$ cat config.mk
export PLATFORM = asap7
export DESIGN_NAME = fifo_drain_flat
export DESIGN_NICKNAME = d
export VERILOG_FILES = /design/src/rtl/fifo_drain_if.sv /design/src/rtl/fifo_drain.sv /design/src/flat_wrapper.sv
export SDC_FILE = /design/constraint.sdc
export NUM_CORES = 1
export LEC_CHECK = 0
export ABC_CLOCK_PERIOD_IN_PS = 1060
export BUFFER_PORTS_ARGS = -buffer_cell BUFx4_ASAP7_75t_R
export CORE_AREA = 3 3 10.9 11.1
export CORNER = WC
export CTS_CLUSTER_SIZE = 12
export DETAILED_ROUTE_END_ITERATION = 12
export DIE_AREA = 0 0 13.9 14.1
export PLACE_DENSITY = 0.86
export SLEW_MARGIN = 20
export SYNTH_ARGS = -nofsm -noshare
export SYNTH_HDL_FRONTEND = slang
export SYNTH_SLANG_ARGS = --single-unit
$ cat constraint.sdc
# times in ps, capacitances in fF
create_clock -name clk -period 1060 [get_ports clk]
set_input_delay 53 -clock clk [delete_from_list [all_inputs] [get_ports clk]]
set_output_delay 53 -clock clk [all_outputs]
set_load 0.5 [all_outputs]
$ cat src/rtl/fifo_drain_if.sv
// Bus bundle between the ring-buffer drain block, its data-memory port and
// the UART transmitter input.  The drain block is the master of both the
// memory strobes and the TX valid/ready handshake.
interface fifo_drain_if;
   logic        mem_re;
   logic        mem_we;
   logic [29:0] mem_addr;
   logic [31:0] mem_wdata;
   logic [31:0] mem_rdata;
   logic [7:0]  tx_data;
   logic        tx_valid;
   logic        tx_ready;

   modport master (
      output mem_re, mem_we, mem_addr, mem_wdata, tx_data, tx_valid,
      input  mem_rdata, tx_ready
   );

   modport slave (
      input  mem_re, mem_we, mem_addr, mem_wdata, tx_data, tx_valid,
      output mem_rdata, tx_ready
   );
endinterface

$ cat src/rtl/fifo_drain.sv
// fifo_drain: hardware consumer of the software byte ring buffer.
// Polls the producer write pointer, fetches each pending byte, hands it to the
// UART over valid/ready and then publishes the advanced read pointer so the
// producer can reuse the slot.  Memory has a registered address, so read data
// is consumed in the state after the one that raised mem_re.
module fifo_drain #(
   parameter int unsigned DEPTH     = 10,
   parameter logic [29:0] BUF_BASE  = 30'h1fff0000,
   parameter logic [29:0] WPTR_ADDR = 30'h1fff0015,
   parameter logic [29:0] RPTR_ADDR = 30'h1fff0016
) (
   input  logic         clk,
   input  logic         rst,
   input  logic         en,
   fifo_drain_if.master bus,
   output logic [15:0]  bytes_sent,
   output logic         err,
   output logic         busy
);

   typedef enum logic [2:0] {
      ST_INIT = 3'd0,
      ST_IDLE = 3'd1,
      ST_WPTR = 3'd2,
      ST_DATA = 3'd3,
      ST_SEND = 3'd4,
      ST_WRP  = 3'd5
   } state_t;

   state_t      state_r;
   logic [3:0]  rptr_r;
   logic [7:0]  tx_data_r;
   logic        tx_valid_r;
   logic [15:0] bytes_sent_r;
   logic        err_r;

   logic [3:0]  rptr_next_s;
   logic        wptr_bad_s;
   logic        wptr_empty_s;
   logic        mem_re_s;
   logic        mem_we_s;
   logic [29:0] mem_addr_s;
   logic [31:0] mem_wdata_s;
   logic        busy_s;

   // Ring pointer advance: wraps at the last entry, not at the 4-bit limit.
   function automatic logic [3:0] ptr_advance(input logic [3:0] ptr);
      logic [3:0] nxt;
      if (ptr == 4'(DEPTH - 1)) begin
         nxt = 4'd0;
      end else begin
         nxt = ptr + 4'd1;
      end
      return nxt;
   endfunction

   assign rptr_next_s  = ptr_advance(rptr_r);
   // The whole 32-bit word is range-checked so garbage in the upper bits is caught.
   assign wptr_bad_s   = (bus.mem_rdata >= 32'(DEPTH));
   assign wptr_empty_s = (bus.mem_rdata[3:0] == rptr_r);

   // Control FSM with the registered TX outputs, counters and sticky error.
   always_ff @(posedge clk) begin
      if (rst) begin
         state_r      <= ST_INIT;
         rptr_r       <= 4'd0;
         tx_data_r    <= 8'd0;
         tx_valid_r   <= 1'b0;
         bytes_sent_r <= 16'd0;
         err_r        <= 1'b0;
      end else begin
         case (state_r)
            ST_INIT: begin
               state_r <= ST_IDLE;
            end
            ST_IDLE: begin
               if (en && !err_r) begin
                  state_r <= ST_WPTR;
               end else begin
                  state_r <= ST_IDLE;
               end
            end
            ST_WPTR: begin
               if (wptr_bad_s) begin
                  err_r   <= 1'b1;
                  state_r <= ST_IDLE;
               end else if (wptr_empty_s) begin
                  state_r <= ST_IDLE;
               end else begin
                  state_r <= ST_DATA;
               end
            end
            ST_DATA: begin
               tx_data_r  <= bus.mem_rdata[7:0];
               tx_valid_r <= 1'b1;
               state_r    <= ST_SEND;
            end
            ST_SEND: begin
               if (bus.tx_ready) begin
                  tx_valid_r   <= 1'b0;
                  rptr_r       <= rptr_next_s;
                  bytes_sent_r <= bytes_sent_r + 16'd1;
                  state_r      <= ST_WRP;
               end else begin
                  state_r <= ST_SEND;
               end
            end
            ST_WRP: begin
               state_r <= ST_IDLE;
            end
            default: begin
               state_r <= ST_INIT;
            end
         endcase
      end
   end

   // Memory strobes, address and write data decoded from state; all quiet in reset.
   always_comb begin
      mem_re_s    = 1'b0;
      mem_we_s    = 1'b0;
      mem_addr_s  = 30'd0;
      mem_wdata_s = 32'd0;
      busy_s      = 1'b0;
      if (rst) begin
         busy_s = 1'b0;
      end else begin
         busy_s = (state_r != ST_IDLE);
         case (state_r)
            ST_INIT: begin
               mem_we_s    = 1'b1;
               mem_addr_s  = RPTR_ADDR;
               mem_wdata_s = 32'd0;
            end
            ST_IDLE: begin
               if (en && !err_r) begin
                  mem_re_s   = 1'b1;
                  mem_addr_s = WPTR_ADDR;
               end else begin
                  mem_re_s   = 1'b0;
               end
            end
            ST_WPTR: begin
               if (!wptr_bad_s && !wptr_empty_s) begin
                  mem_re_s   = 1'b1;
                  mem_addr_s = BUF_BASE + {26'd0, rptr_r};
               end else begin
                  mem_re_s   = 1'b0;
               end
            end
            ST_WRP: begin
               // rptr_r was advanced on the handshake edge.
               mem_we_s    = 1'b1;
               mem_addr_s  = RPTR_ADDR;
               mem_wdata_s = {28'd0, rptr_r};
            end
            default: begin
               mem_re_s = 1'b0;
               mem_we_s = 1'b0;
            end
         endcase
      end
   end

   assign bus.mem_re    = mem_re_s;
   assign bus.mem_we    = mem_we_s;
   assign bus.mem_addr  = mem_addr_s;
   assign bus.mem_wdata = mem_wdata_s;
   assign bus.tx_data   = tx_data_r;
   assign bus.tx_valid  = tx_valid_r;
   assign bytes_sent    = bytes_sent_r;
   assign err           = err_r;
   assign busy          = busy_s;

endmodule

$ cat src/flat_wrapper.sv
// flat-port wrapper written by rule: the top's interface ports become plain ports
module fifo_drain_flat 
#(
   parameter int unsigned DEPTH     = 10,
   parameter logic [29:0] BUF_BASE  = 30'h1fff0000,
   parameter logic [29:0] WPTR_ADDR = 30'h1fff0015,
   parameter logic [29:0] RPTR_ADDR = 30'h1fff0016
)
  (clk, rst, en, bytes_sent, err, busy, bus_mem_re, bus_mem_we, bus_mem_addr, bus_mem_wdata, bus_tx_data, bus_tx_valid, bus_mem_rdata, bus_tx_ready);
  fifo_drain_if bus_i ();
  input  logic clk;
  input  logic rst;
  input  logic en;
  output logic [15:0] bytes_sent;
  output logic err;
  output logic busy;
  output wire logic [$bits(bus_i.mem_re)-1:0] bus_mem_re;
  output wire logic [$bits(bus_i.mem_we)-1:0] bus_mem_we;
  output wire logic [$bits(bus_i.mem_addr)-1:0] bus_mem_addr;
  output wire logic [$bits(bus_i.mem_wdata)-1:0] bus_mem_wdata;
  output wire logic [$bits(bus_i.tx_data)-1:0] bus_tx_data;
  output wire logic [$bits(bus_i.tx_valid)-1:0] bus_tx_valid;
  input wire logic [$bits(bus_i.mem_rdata)-1:0] bus_mem_rdata;
  input wire logic [$bits(bus_i.tx_ready)-1:0] bus_tx_ready;
  assign bus_mem_re = bus_i.mem_re;
  assign bus_mem_we = bus_i.mem_we;
  assign bus_mem_addr = bus_i.mem_addr;
  assign bus_mem_wdata = bus_i.mem_wdata;
  assign bus_tx_data = bus_i.tx_data;
  assign bus_tx_valid = bus_i.tx_valid;
  assign bus_i.mem_rdata = bus_mem_rdata;
  assign bus_i.tx_ready = bus_tx_ready;
  fifo_drain #(.DEPTH(DEPTH), .BUF_BASE(BUF_BASE), .WPTR_ADDR(WPTR_ADDR), .RPTR_ADDR(RPTR_ADDR)) u_core (.clk(clk), .rst(rst), .en(en), .bus(bus_i), .bytes_sent(bytes_sent), .err(err), .busy(busy));
endmodule
$ cat asap7_excerpts/config.mk
# Excerpt of asap7/config.mk
# A value set with ?= is a default, which the design's own settings replace.
export DONT_USE_CELLS          = *x1p*_ASAP7* *xp*_ASAP7*
export DONT_USE_CELLS          += SDF* ICG*
export IO_PLACER_H             ?= M4
export IO_PLACER_V             ?= M5
export MIN_ROUTING_LAYER       ?= M2
export MIN_CLK_ROUTING_LAYER   ?= M4
export MAX_ROUTING_LAYER       ?= M7
$ cat asap7_excerpts/tech.lef
# Excerpt of asap7/lef/asap7_tech_1x_201209.lef
LAYER M2
  TYPE ROUTING ;
  DIRECTION HORIZONTAL ;
  WIDTH 0.018 ;
  PITCH 0.045 0.036 ;
END M2
LAYER M3
  TYPE ROUTING ;
  DIRECTION VERTICAL ;
  PITCH 0.036 ;
  WIDTH 0.018 ;
END M3
LAYER M4
  TYPE ROUTING ;
  DIRECTION HORIZONTAL ;
  PITCH 0.048 ;
  WIDTH 0.024 ;
END M4
LAYER M5
  TYPE ROUTING ;
  DIRECTION VERTICAL ;
  PITCH 0.048 ;
  WIDTH 0.024 ;
END M5
LAYER M6
  TYPE ROUTING ;
  DIRECTION HORIZONTAL ;
  PITCH 0.064 ;
  WIDTH 0.032 ;
END M6
LAYER M7
  TYPE ROUTING ;
  DIRECTION VERTICAL ;
  PITCH 0.064 ;
  WIDTH 0.032 ;
  TYPE ROUTING ;
  DIRECTION VERTICAL ;
END M7
# Excerpt of asap7/lef/asap7sc7p5t_28_R_1x_220121a.lef
SITE asap7sc7p5t
  CLASS CORE ;
  SIZE 0.054 BY 0.270 ;
END asap7sc7p5t
$ cat asap7_excerpts/setRC.tcl
# Excerpt of asap7/setRC.tcl
# Resistance in kohm and capacitance in fF, per um of wire. Final timing uses extracted values instead.
set_layer_rc -layer M2 -resistance 4.62311E-02 -capacitance 1.84542E-01
set_layer_rc -layer M3 -resistance 3.63251E-02 -capacitance 1.53955E-01
set_layer_rc -layer M4 -resistance 2.03083E-02 -capacitance 1.89434E-01
set_layer_rc -layer M5 -resistance 1.93005E-02 -capacitance 1.71593E-01
set_layer_rc -layer M6 -resistance 1.18619E-02 -capacitance 1.76146E-01
set_layer_rc -layer M7 -resistance 1.25311E-02 -capacitance 1.47030E-01
set_wire_rc -signal -resistance 3.23151E-02 -capacitance 1.73323E-01
set_wire_rc -clock -resistance 5.13971E-02 -capacitance 1.44549E-01
$ cat asap7_excerpts/cells.lib
/* An excerpt, not the whole library; the values are those that the flow read. Cells: for some kinds
   of gate, the type with the most instances after synthesis. It also covers part of the worst setup
   path after layout. Delay tables are given for some arcs of that path, cut to the rows and columns
   near its slews and loads. The other tables are samples, cut to their first index points. Units
   and nominal conditions, the same in each file, are given once. Other cells, attributes and tables
   are omitted. */
/* asap7/lib/NLDM/asap7sc7p5t_INVBUF_RVT_SS_nldm_220122.lib.gz */
library (asap7sc7p5t_INVBUF_RVT_SS_nldm_211120) {
  delay_model : table_lookup;
  capacitive_load_unit (1,ff);
  leakage_power_unit : "1pW";
  time_unit : "1ps";
  voltage_unit : "1V";
  input_threshold_pct_fall : 50;
  input_threshold_pct_rise : 50;
  nom_temperature : 100;
  nom_voltage : 0.63;
  output_threshold_pct_fall : 50;
  output_threshold_pct_rise : 50;
  slew_lower_threshold_pct_fall : 10;
  slew_lower_threshold_pct_rise : 10;
  slew_upper_threshold_pct_fall : 90;
  slew_upper_threshold_pct_rise : 90;
  operating_conditions (PVT_0P63V_100C) {
    process : 1;
    temperature : 100;
    voltage : 0.63;
  }
  lu_table_template (delay_template_7x7_x1) {
    variable_1 : input_net_transition;
    variable_2 : total_output_net_capacitance;
  }
  power_lut_template (power_template_7x7_x1) {
    variable_1 : input_transition_time;
    variable_2 : total_output_net_capacitance;
  }
  cell (BUFx2_ASAP7_75t_R) {
    area : 0.0729;
    leakage_power () {
      value : 1885.9;
    }
    pin (Y) {
      direction : output;
      function : "A";
      max_capacitance : 92.16;
      internal_power () {
        related_pin : "A";
        rise_power (power_template_7x7_x1) {
          index_1 ("5, 10, 20");
          index_2 ("1.44, 2.88, 5.76");
          values ( \
            "0.136934, 0.143171, 0.148052", \
            "0.135041, 0.141069, 0.146002", \
            "0.130876, 0.135984, 0.141192" \
          );
        }
      }
    }
    pin (A) {
      direction : input;
      capacitance : 0.5065;
      rise_capacitance : 0.5065;
      fall_capacitance : 0.506375;
    }
  }
  cell (BUFx4_ASAP7_75t_R) {
    area : 0.10206;
    pin (Y) {
      direction : output;
      function : "A";
      max_capacitance : 184.32;
      timing () {
        related_pin : "A";
        timing_sense : positive_unate;
        timing_type : combinational;
        cell_rise (delay_template_7x7_x1) {
          index_1 ("80, 160, 320");
          index_2 ("2.88, 5.76");
          values ( \
            "59.8078, 65.8752", \
            "78.3359, 84.8688", \
            "103.817, 111.04" \
          );
        }
      }
    }
    pin (A) {
      direction : input;
      capacitance : 0.511385;
      rise_capacitance : 0.511385;
      fall_capacitance : 0.510635;
    }
  }
  cell (INVx1_ASAP7_75t_R) {
    area : 0.04374;
    leakage_power () {
      value : 707.158;
    }
    pin (Y) {
      direction : output;
      function : "!A";
      max_capacitance : 46.08;
      timing () {
        related_pin : "A";
        timing_sense : negative_unate;
        timing_type : combinational;
        cell_fall (delay_template_7x7_x1) {
          index_1 ("80, 160");
          index_2 ("2.88, 5.76");
          values ( \
            "44.0278, 61.344", \
            "60.0924, 84.6722" \
          );
        }
      }
    }
    pin (A) {
      direction : input;
      capacitance : 0.578766;
      rise_capacitance : 0.578766;
      fall_capacitance : 0.578112;
    }
  }
}
/* asap7/lib/NLDM/asap7sc7p5t_SEQ_RVT_SS_nldm_220123.lib */
library (asap7sc7p5t_SEQ_RVT_SS_nldm_220123) {
  lu_table_template (delay_template_7x7) {
    variable_1 : input_net_transition;
    variable_2 : total_output_net_capacitance;
  }
  power_lut_template (passive_power_template_7x1) {
    variable_1 : input_transition_time;
  }
  cell (DFFHQNx1_ASAP7_75t_R) {
    area : 0.2916;
    leakage_power () {
      value : 3148.24;
    }
    pin (QN) {
      direction : output;
      function : "IQN";
      max_capacitance : 46.08;
      timing () {
        related_pin : "CLK";
        timing_sense : non_unate;
        timing_type : rising_edge;
        cell_rise (delay_template_7x7) {
          index_1 ("20, 40, 80");
          index_2 ("2.88, 5.76");
          values ( \
            "94.5251, 115.641", \
            "101.323, 122.435", \
            "111.686, 132.8" \
          );
        }
      }
    }
    pin (CLK) {
      direction : input;
      capacitance : 0.446638;
      rise_capacitance : 0.446567;
      fall_capacitance : 0.446638;
      internal_power () {
        when : "(!D * !QN)";
        fall_power (passive_power_template_7x1) {
          index_1 ("5, 10");
          values ( \
            "0.451302, 0.449199" \
          );
        }
      }
    }
    pin (D) {
      direction : input;
      capacitance : 0.524726;
      rise_capacitance : 0.524726;
      fall_capacitance : 0.518657;
    }
    ff (IQN,IQNN) {
      clocked_on : "CLK";
      next_state : "!D";
    }
  }
}
/* asap7/lib/NLDM/asap7sc7p5t_SIMPLE_RVT_SS_nldm_211120.lib.gz */
library (asap7sc7p5t_SIMPLE_RVT_SS_nldm_211120) {
  lu_table_template (delay_template_7x7_x1) {
    variable_1 : input_net_transition;
    variable_2 : total_output_net_capacitance;
  }
  cell (AND2x2_ASAP7_75t_R) {
    area : 0.08748;
    pin (Y) {
      direction : output;
      function : "(A * B)";
      max_capacitance : 92.16;
      timing () {
        related_pin : "A";
        timing_sense : positive_unate;
        timing_type : combinational;
        cell_fall (delay_template_7x7_x1) {
          index_1 ("40, 80, 160");
          index_2 ("1.44, 2.88, 5.76");
          values ( \
            "42.3114, 47.0452, 55.0957", \
            "54.4402, 59.4088, 67.629", \
            "70.7507, 76.2048, 84.874" \
          );
        }
      }
    }
    pin (A) {
      direction : input;
      capacitance : 0.447496;
      rise_capacitance : 0.447496;
      fall_capacitance : 0.437154;
    }
    pin (B) {
      direction : input;
      capacitance : 0.490388;
      rise_capacitance : 0.489888;
      fall_capacitance : 0.490388;
    }
  }
  cell (NAND2x1_ASAP7_75t_R) {
    area : 0.08748;
    leakage_power () {
      value : 1019.9;
    }
    pin (Y) {
      direction : output;
      function : "(!A) + (!B)";
      max_capacitance : 46.08;
      timing () {
        related_pin : "A";
        timing_sense : negative_unate;
        timing_type : combinational;
        cell_rise (delay_template_7x7_x1) {
          index_1 ("20, 40");
          index_2 ("5.76, 11.52");
          values ( \
            "53.1347, 90.0094", \
            "60.3528, 97.3364" \
          );
        }
      }
    }
    pin (A) {
      direction : input;
      capacitance : 0.924899;
      rise_capacitance : 0.924899;
      fall_capacitance : 0.89242;
    }
    pin (B) {
      direction : input;
      capacitance : 0.924444;
      rise_capacitance : 0.924352;
      fall_capacitance : 0.924444;
    }
  }
  cell (OR3x1_ASAP7_75t_R) {
    area : 0.08748;
    leakage_power () {
      value : 1201.74;
    }
    pin (Y) {
      direction : output;
      function : "(A) + (B) + (C)";
      max_capacitance : 46.08;
    }
    pin (A) {
      direction : input;
      capacitance : 0.549179;
      rise_capacitance : 0.549179;
      fall_capacitance : 0.548439;
    }
    pin (B) {
      direction : input;
      capacitance : 0.510903;
      rise_capacitance : 0.504309;
      fall_capacitance : 0.510903;
    }
    pin (C) {
      direction : input;
      capacitance : 0.511424;
      rise_capacitance : 0.50249;
      fall_capacitance : 0.511424;
    }
  }
  cell (OR4x1_ASAP7_75t_R) {
    area : 0.10206;
    pin (Y) {
      direction : output;
      function : "(A) + (B) + (C) + (D)";
      max_capacitance : 46.08;
      timing () {
        related_pin : "D";
        timing_sense : positive_unate;
        timing_type : combinational;
        cell_fall (delay_template_7x7_x1) {
          index_1 ("20, 40");
          index_2 ("2.88, 5.76");
          values ( \
            "76.118, 92.8381", \
            "79.3043, 96.0238" \
          );
        }
      }
    }
    pin (A) {
      direction : input;
      capacitance : 0.553988;
      rise_capacitance : 0.553988;
      fall_capacitance : 0.55117;
    }
    pin (B) {
      direction : input;
      capacitance : 0.50988;
      rise_capacitance : 0.503481;
      fall_capacitance : 0.50988;
    }
    pin (C) {
      direction : input;
      capacitance : 0.505853;
      rise_capacitance : 0.497947;
      fall_capacitance : 0.505853;
    }
    pin (D) {
      direction : input;
      capacitance : 0.524946;
      rise_capacitance : 0.515291;
      fall_capacitance : 0.524946;
    }
  }
}
; ---- After elaboration in Yosys (flattened, before gate mapping)
; Cells that the tools add are included.
[word_totals]
ff_bits = 33
out_inout_bits = 91
wordCells = 51
[op_classes]
n_addsub = 3
magnitude_cmp = 1
eq_ne = 9
n_mux = 21
n_reduce_logical = 11
[ops]
columns = operator, count
row1 = case mux 30 bit (3 select lines), 1
row2 = 2-to-1 mux 30 bit, 2
row3 = "greater-or-equal comparator 32 x 4 -> 1 bit, second input constant", 1
row4 = 2-to-1 mux 32 bit, 1
row5 = "adder 29 x 4 -> 30 bit, first input constant", 1
row6 = 2-to-1 mux 29 bit, 1
row7 = "adder 16 x 1 -> 16 bit, second input constant", 1
row8 = case mux 3 bit (5 select lines), 1
row9 = 2-to-1 mux 1 bit, 8
row10 = 2-to-1 mux 4 bit, 2
row11 = "equality test 3 x 2 -> 1 bit, second input constant", 2
row12 = "equality test 3 bit, second input constant", 2
row13 = AND reduction 2 bit, 3
row14 = "adder 4 x 1 -> 4 bit, second input constant", 1
row15 = equality test 4 bit, 1
row16 = "equality test 4 bit, second input constant", 1
row17 = 2-to-1 mux 2 bit, 2
row18 = case mux 1 bit (2 select lines), 2
row19 = "equality test 3 x 1 -> 1 bit, second input constant", 1
row20 = zero test 1 bit, 3
row21 = zero test 3 bit, 1
row22 = 2-to-1 mux 3 bit, 1
row23 = "inequality test 3 x 1 -> 1 bit, second input constant", 1
row24 = logical AND 1 bit, 2
row25 = other kinds (3), 3

; ---- Longest topological paths before layout
[depth]
depth_word = 6
depth_mapped = 7
depth_no_buf = 5

; ---- Worst setup path after synthesis
; OpenSTA, ideal clock, no wires.
[synth_path]
path_kind = input -> output
from = input bus_mem_rdata[14]
to = output bus_mem_addr[17]
arrival_ps = 432.8
required_time_ps = 1007.0
setup_slack_ps = 574.2
path_stages = 7
n_path_buf = 2
cell_sequence = OR4x1 OR5x1 OR4x1 OR3x1 BUFx3 NAND2x1 BUFx2
[synth_between]
elab_chain_cells = 6
[synth_lines]
columns = element, line_no
row1 = start: declaration, flat_wrapper.sv:23  ; input wire logic [$bits(bus_i.mem_rdata)-1:0] bus_mem_rdata;
row2 = greater-or-equal comparator 32 x 4 -> 1 bit, fifo_drain.sv:59  ; assign wptr_bad_s = (bus.mem_rdata >= 32'(DEPTH));
row3 = zero test 1 bit, fifo_drain.sv:144  ; if (!wptr_bad_s && !wptr_empty_s) begin
row4 = logical AND 1 bit, fifo_drain.sv:144
row5 = 2-to-1 mux 30 bit, fifo_drain.sv:144
row6 = case mux 30 bit (3 select lines), fifo_drain.sv:129  ; case (state_r)
row7 = 2-to-1 mux 30 bit, fifo_drain.sv:125  ; if (rst) begin
row8 = end: declaration, flat_wrapper.sv:19  ; output wire logic [$bits(bus_i.mem_addr)-1:0] bus_mem_addr;
; Every way passes these cells.

; ---- Worst setup path after layout
[layout_path]
from = register u_core.state_r[2]
to = output bus_mem_addr[18]
[layout_between]
elab_chain_cells = 4
word_cells_on_any_way = 7
cone_classes = eq/ne (3) / mux (2) / reduce/logical (2)
[layout_lines]
columns = element, line_no
row1 = start: declaration, fifo_drain.sv:30  ; state_t state_r;
row2 = start signal: assignment, fifo_drain.sv:65  ; state_r <= ST_INIT;
row3 = start signal: assignment, fifo_drain.sv:74  ; state_r <= ST_IDLE;
row4 = start signal: assignment, fifo_drain.sv:78  ; state_r <= ST_WPTR;
row5 = equality test 3 bit / zero test 3 bit (equally long branches), fifo_drain.sv:129
row6 = OR reduction 2 bit (no line), --
row7 = case mux 30 bit (3 select lines) (*), fifo_drain.sv:129
row8 = 2-to-1 mux 30 bit (*), fifo_drain.sv:125
; Every way passes the cells marked *; elsewhere a longest branch is shown, timed or not.

; ---- Cells and area after synthesis, for the excerpt's cell types
[synth_cell_usage]
columns = lib_cell, count, area_um2
row1 = BUFx2, 71, 5.176
row2 = INVx1, 37, 1.618
row3 = DFFHQNx1, 33, 9.623
row4 = NAND2x1, 16, 1.400
row5 = OR3x1, 16, 1.400
row6 = OR4x1, 12, 1.225
row7 = AND2x2, 9, 0.787
row8 = types not in the excerpt (20), 84, 9.331
row9 = all cells, 278, 30.560

; ---- Slew, load and delay along the final worst setup path
; With extracted wires. A load is pins plus wire; the timer also models wire resistance, so a delay can differ from the table's value at that load.
[layout_path_start]
path_kind = register -> output
launch_clk_at_ps = 74.4
[layout_arcs]
columns = lib_cell, pins, edges, input_wire_delay_ps, input_slew_ps, load_fF, arc_delay_ps, out_arrival_ps
row1 = DFFHQNx1, CLK -> QN, rise -> rise, 0.0, 45.1, 4.58, 114.9, 189.3
row2 = INVx1, A -> Y, rise -> fall, 0.4, 84.3, 3.76, 50.2, 239.9
row3 = OR3x1, A -> Y, fall -> fall, 0.2, 57.6, 2.12, 62.8, 303.0
row4 = OR4x1, D -> Y, fall -> fall, 0.2, 34.2, 3.50, 81.8, 385.0
row5 = AND2x2, A -> Y, fall -> fall, 0.3, 52.9, 2.84, 50.8, 436.1
row6 = NAND2x1, A -> Y, fall -> rise, 0.1, 23.1, 7.49, 65.1, 501.2
row7 = BUFx4, A -> Y, rise -> rise, 0.4, 123.4, 1.16, 66.1, 567.7
[layout_path_end]
arrival_ps = 567.8
required_time_ps = 1007.0
setup_slack_ps = 439.2

==> metrics.yaml <==
min_path:
  hp-class: "input pin to flip-flop"
  hold_end: "u_core.state_r[2]$_SDFF_PP0_"
  min_path_cells: 2
  hold_path_startpoint: "rst"
worst_setup_path:
  cp_slowest_cell: "DFFHQNx1"
  worstSetupEndpointType: "output port"
  cp_max_fo: 13
  critical_path_class: "flip-flop to output port"
  r2r_end: "u_core.bytes_sent[6]$_SDFFE_PP0P_"
  crit_arrival_ps: 568
  r2r-start: "u_core.state_r[0]$_SDFF_PP0_"
  regToRegSetupSlack_ps: 596
  critPathLaunchType: "flip-flop"
  cp_top_family: "simple AND/OR/NAND/NOR gates"
  r2r_cells: 5
  startpoint: "u_core.state_r[2]$_SDFF_PP0_"
  critPathBufInv: 2
  cp_data_required_time_ps: 1007
  cp_cell_sequence: "INVx1, OR3x1, OR4x1, AND2x2, NAND2x1, BUFx4"
  max_stage_delay_ps: 115
run_status:
  status: "finished, final reports clean"
timing:
  rsz0062_at_grt: "false"
  setup_tns_ps: 0
  finalHoldViolCount: 0
  slew_headroom: 0.284
  fin_crit_sh: 0.586
  setup_viol: 0
  fmax_mhz: 1610
  skew_ps: 7.41
  worst_pin_slew_ps: 229
  finalHoldWorstSlack_ps: 6.70
  min_period_ps: 621
  slew_viol_final: 0
yosys:
  synth_compound_area_frac: 0.125
  synthCells: 278
  yosys_warnings: 1
  synth-simple-area-share: 0.261
  netlist_area_um2: 30.6
  synth_cell_types: 27
  avgSynthCellArea_um2: 0.110
  ys_seq_elements: 33
  synth_xor_area_frac: 0.0649
  synthAdderAreaFrac: 0
  synth_flop_cell: "DFFHQNx1"
  synthArstFlopShare: 0
  synth_comb_area_leader: "simple AND/OR/NAND/NOR gates"
  yosysSeqAreaShare: 0.315
placement:
  io_buffers: 86
  place_area_um2: 37.6
  dp_hpwl_um: 783
  gp_congestion: 0.528
detailed_routing:
  top_layer: "M5"
  drt_wl_total_um: 885
  vias_per_cell: 5.89
  route.m3.wl_um: 367
  drc_errors: 0
  first_iter_violations: 44
  m2_length_um: 225
  wl_per_cell_um: 2.22
  num_vias: 2344
  drt_pass1_iterations: 2
  postRouteAntennaNets: 0
  m4_length_um: 146
finish:
  fillCellCount: 353
  area_growth_syn_to_layout_pct: 25.2
  final_cell_area_um2: 38.3
  layout.nets: 375
  drive_gt1_frac: 0.406
  n_antenna_cell: 0
  final-seq-area_um2: 9.62
  multi_input_area_um2: 13.8
clock_network:
  ctsResizeCount: 0
  holdBufCountCts: 0
  insertion_delay_ps: 77
  clk_pin_slew_ps: 45
  cts-root-buf: "BUFx2"
  numCtsBuffers: 5
  cts_max_level: 2
  clock_path_buffers: 2
  cts.sinks: 33
  postCtsSetupRepairBufs: 0
  cts_tree: "done"
floorplanning:
  die_width_um: 13.9
  dieArea_um2: 196
  std_cell_rows: 29
  die_h_um: 14.1
  coreArea_um2: 61.3
  start_util: 0.498
  io-pin-count: 127
power:
  p_per_area_mw_per_mm2: 1510
  seqPwrFrac: 0.520
  switching_power_mw: 0.0142
  p_sw_frac: 0.246
  clockPowerShare: 0.270
  irDropWorstVdd_uv: 534
  power_frac_comb: 0.210
  p_leak_nw: 566
  intPower_mw: 0.0430
global_routing:
  grt_pass1_wl_um: 1280
  grt_max_degree: 19
  first_global_vias: 2307
  gr-total-overflow: 0
  grt_use_total: 0.0532
flow_run:
  maxCapViolCount: 0
-- state kept, by name, summed over array words and instances, names as in the netlist --
signal and flops:
u_core.bus.tx_valid 1, u_core.err 1, u_core.bus.tx_data 8, u_core.state_r 3, u_core.rptr_r 4, u_core.bytes_sent 16
-- power groups by stage --
stage / combinational, mW / clock (mW) / sequential, mW
after floorplan: 0.00833 / 0 / 0.0311
after global placement: 0.0117 / 0 / 0.0313
after detailed placement: 0.0121 / 0 / 0.0313
after CTS: 0.0122 / 0.0158 / 0.0300
after global routing: 0.0130 / 0.0170 / 0.0301
final: 0.0121 / 0.0156 / 0.0300
-- routing by layer --
metal / track usage / vias up
M1: - / 926
M2: 0.0764 / 1130
M3: 0.0967 / 200
M4: 0.0431 / 88
M5: 0.0506 / 0
M6: 0 / 0
M7: 0 / -
-- how the worst max path moves through the flow --
stage / to / slack, ps / cells past startpoint
2_1_floorplan: bus_mem_addr[17] / 574 / 7
3_3_place_gp: bus_mem_addr[17] / 492 / 7
3_5_place_dp: bus_mem_addr[18] / 489 / 7
4_1_cts: bus_mem_addr[18] / 440 / 6
5_1_grt: bus_mem_addr[21] / 415 / 6
6_report: bus_mem_addr[18] / 439 / 6
-- metrics by stage --
stage	instances	setup WS, ps	utilization	power [mW]
6_report	398	439	0.624	0.0578
5_1_grt	398	415	0.624	0.0601
4_1_cts	398	440	0.624	0.0580
3_5_place_dp	390	489	0.614	0.0434
3_3_place_gp	387	492	0.608	0.0430
2_1_floorplan	317	574	-	0.0394
-- cell usage in the layout (no fill, tap or decap) --
| cell type | synthesis | layout |
|---|---|---|
| XNOR2x1 | 4 | 4 |
| XNOR2x2 | 3 | 3 |
| NAND2x1 | 16 | 16 |
| OR2x2 | 2 | 2 |
| NOR2x1 | 8 | 8 |
| BUFx6f | 0 | 1 |
| BUFx3 | 3 | 1 |
| OAI22x1 | 1 | 1 |
| OR3x1 | 16 | 16 |
| BUFx4 | 0 | 86 |
| OA211x2 | 10 | 10 |
| OA21x2 | 7 | 7 |
| AND4x1 | 2 | 2 |
| INVx1 | 37 | 37 |
| BUFx2 | 71 | 6 |
| OR5x2 | 3 | 3 |
| AND3x1 | 9 | 9 |
| INVx2 | 1 | 1 |
| AND5x1 | 2 | 2 |
| INVx3 | 0 | 1 |
| XOR2x2 | 5 | 5 |
| OR4x1 | 12 | 12 |
| OAI21x1 | 7 | 7 |
| AO21x1 | 7 | 7 |
| AOI21x1 | 3 | 3 |
| AND2x2 | 9 | 9 |
| OR5x1 | 5 | 5 |
| TIELOx1 | 1 | 40 |
| BUFx4f | 0 | 2 |
| AND3x2 | 1 | 1 |
| DFFHQNx1 | 33 | 33 |
-- synthesized netlist by cell type (4+ instances only) --
| master | count | area, µm² |
|---|---|---|
| OA211x2 | 10 | 1.17 |
| NAND2x1 | 16 | 1.40 |
| NOR2x1 | 8 | 0.700 |
| BUFx2 | 71 | 5.18 |
| OA21x2 | 7 | 0.714 |
| XOR2x2 | 5 | 0.802 |
| OR5x1 | 5 | 0.583 |
| AO21x1 | 7 | 0.612 |
| OAI21x1 | 7 | 0.816 |
| OR4x1 | 12 | 1.22 |
| OR3x1 | 16 | 1.40 |
| DFFHQNx1 | 33 | 9.62 |
| AND2x2 | 9 | 0.787 |
| XNOR2x1 | 4 | 0.700 |
| INVx1 | 37 | 1.62 |
| AND3x1 | 9 | 0.787 |
-- area by class of cell --
type,instances,area share
clock buffers,7,0.0145
clock inverters,1,0.00190
inverters,38,0.0438
multi-input cells,132,0.360
flip-flops and latches,33,0.251
well taps,58,0.0442
tie cells,40,0.0457
repair buffers,89,0.238
-- kinds of logic (layout without fill, tap and decap cells) --
kind of cell	count (synthesis)	count (layout)
buffers and inverters	112	135
AO/OA/AOI/OAI	35	35
XOR/XNOR	12	12
flip-flops	33	33
other	1	40
AND/OR/NAND/NOR	85	85
Note: power is estimated with default switching activity, not from simulation.
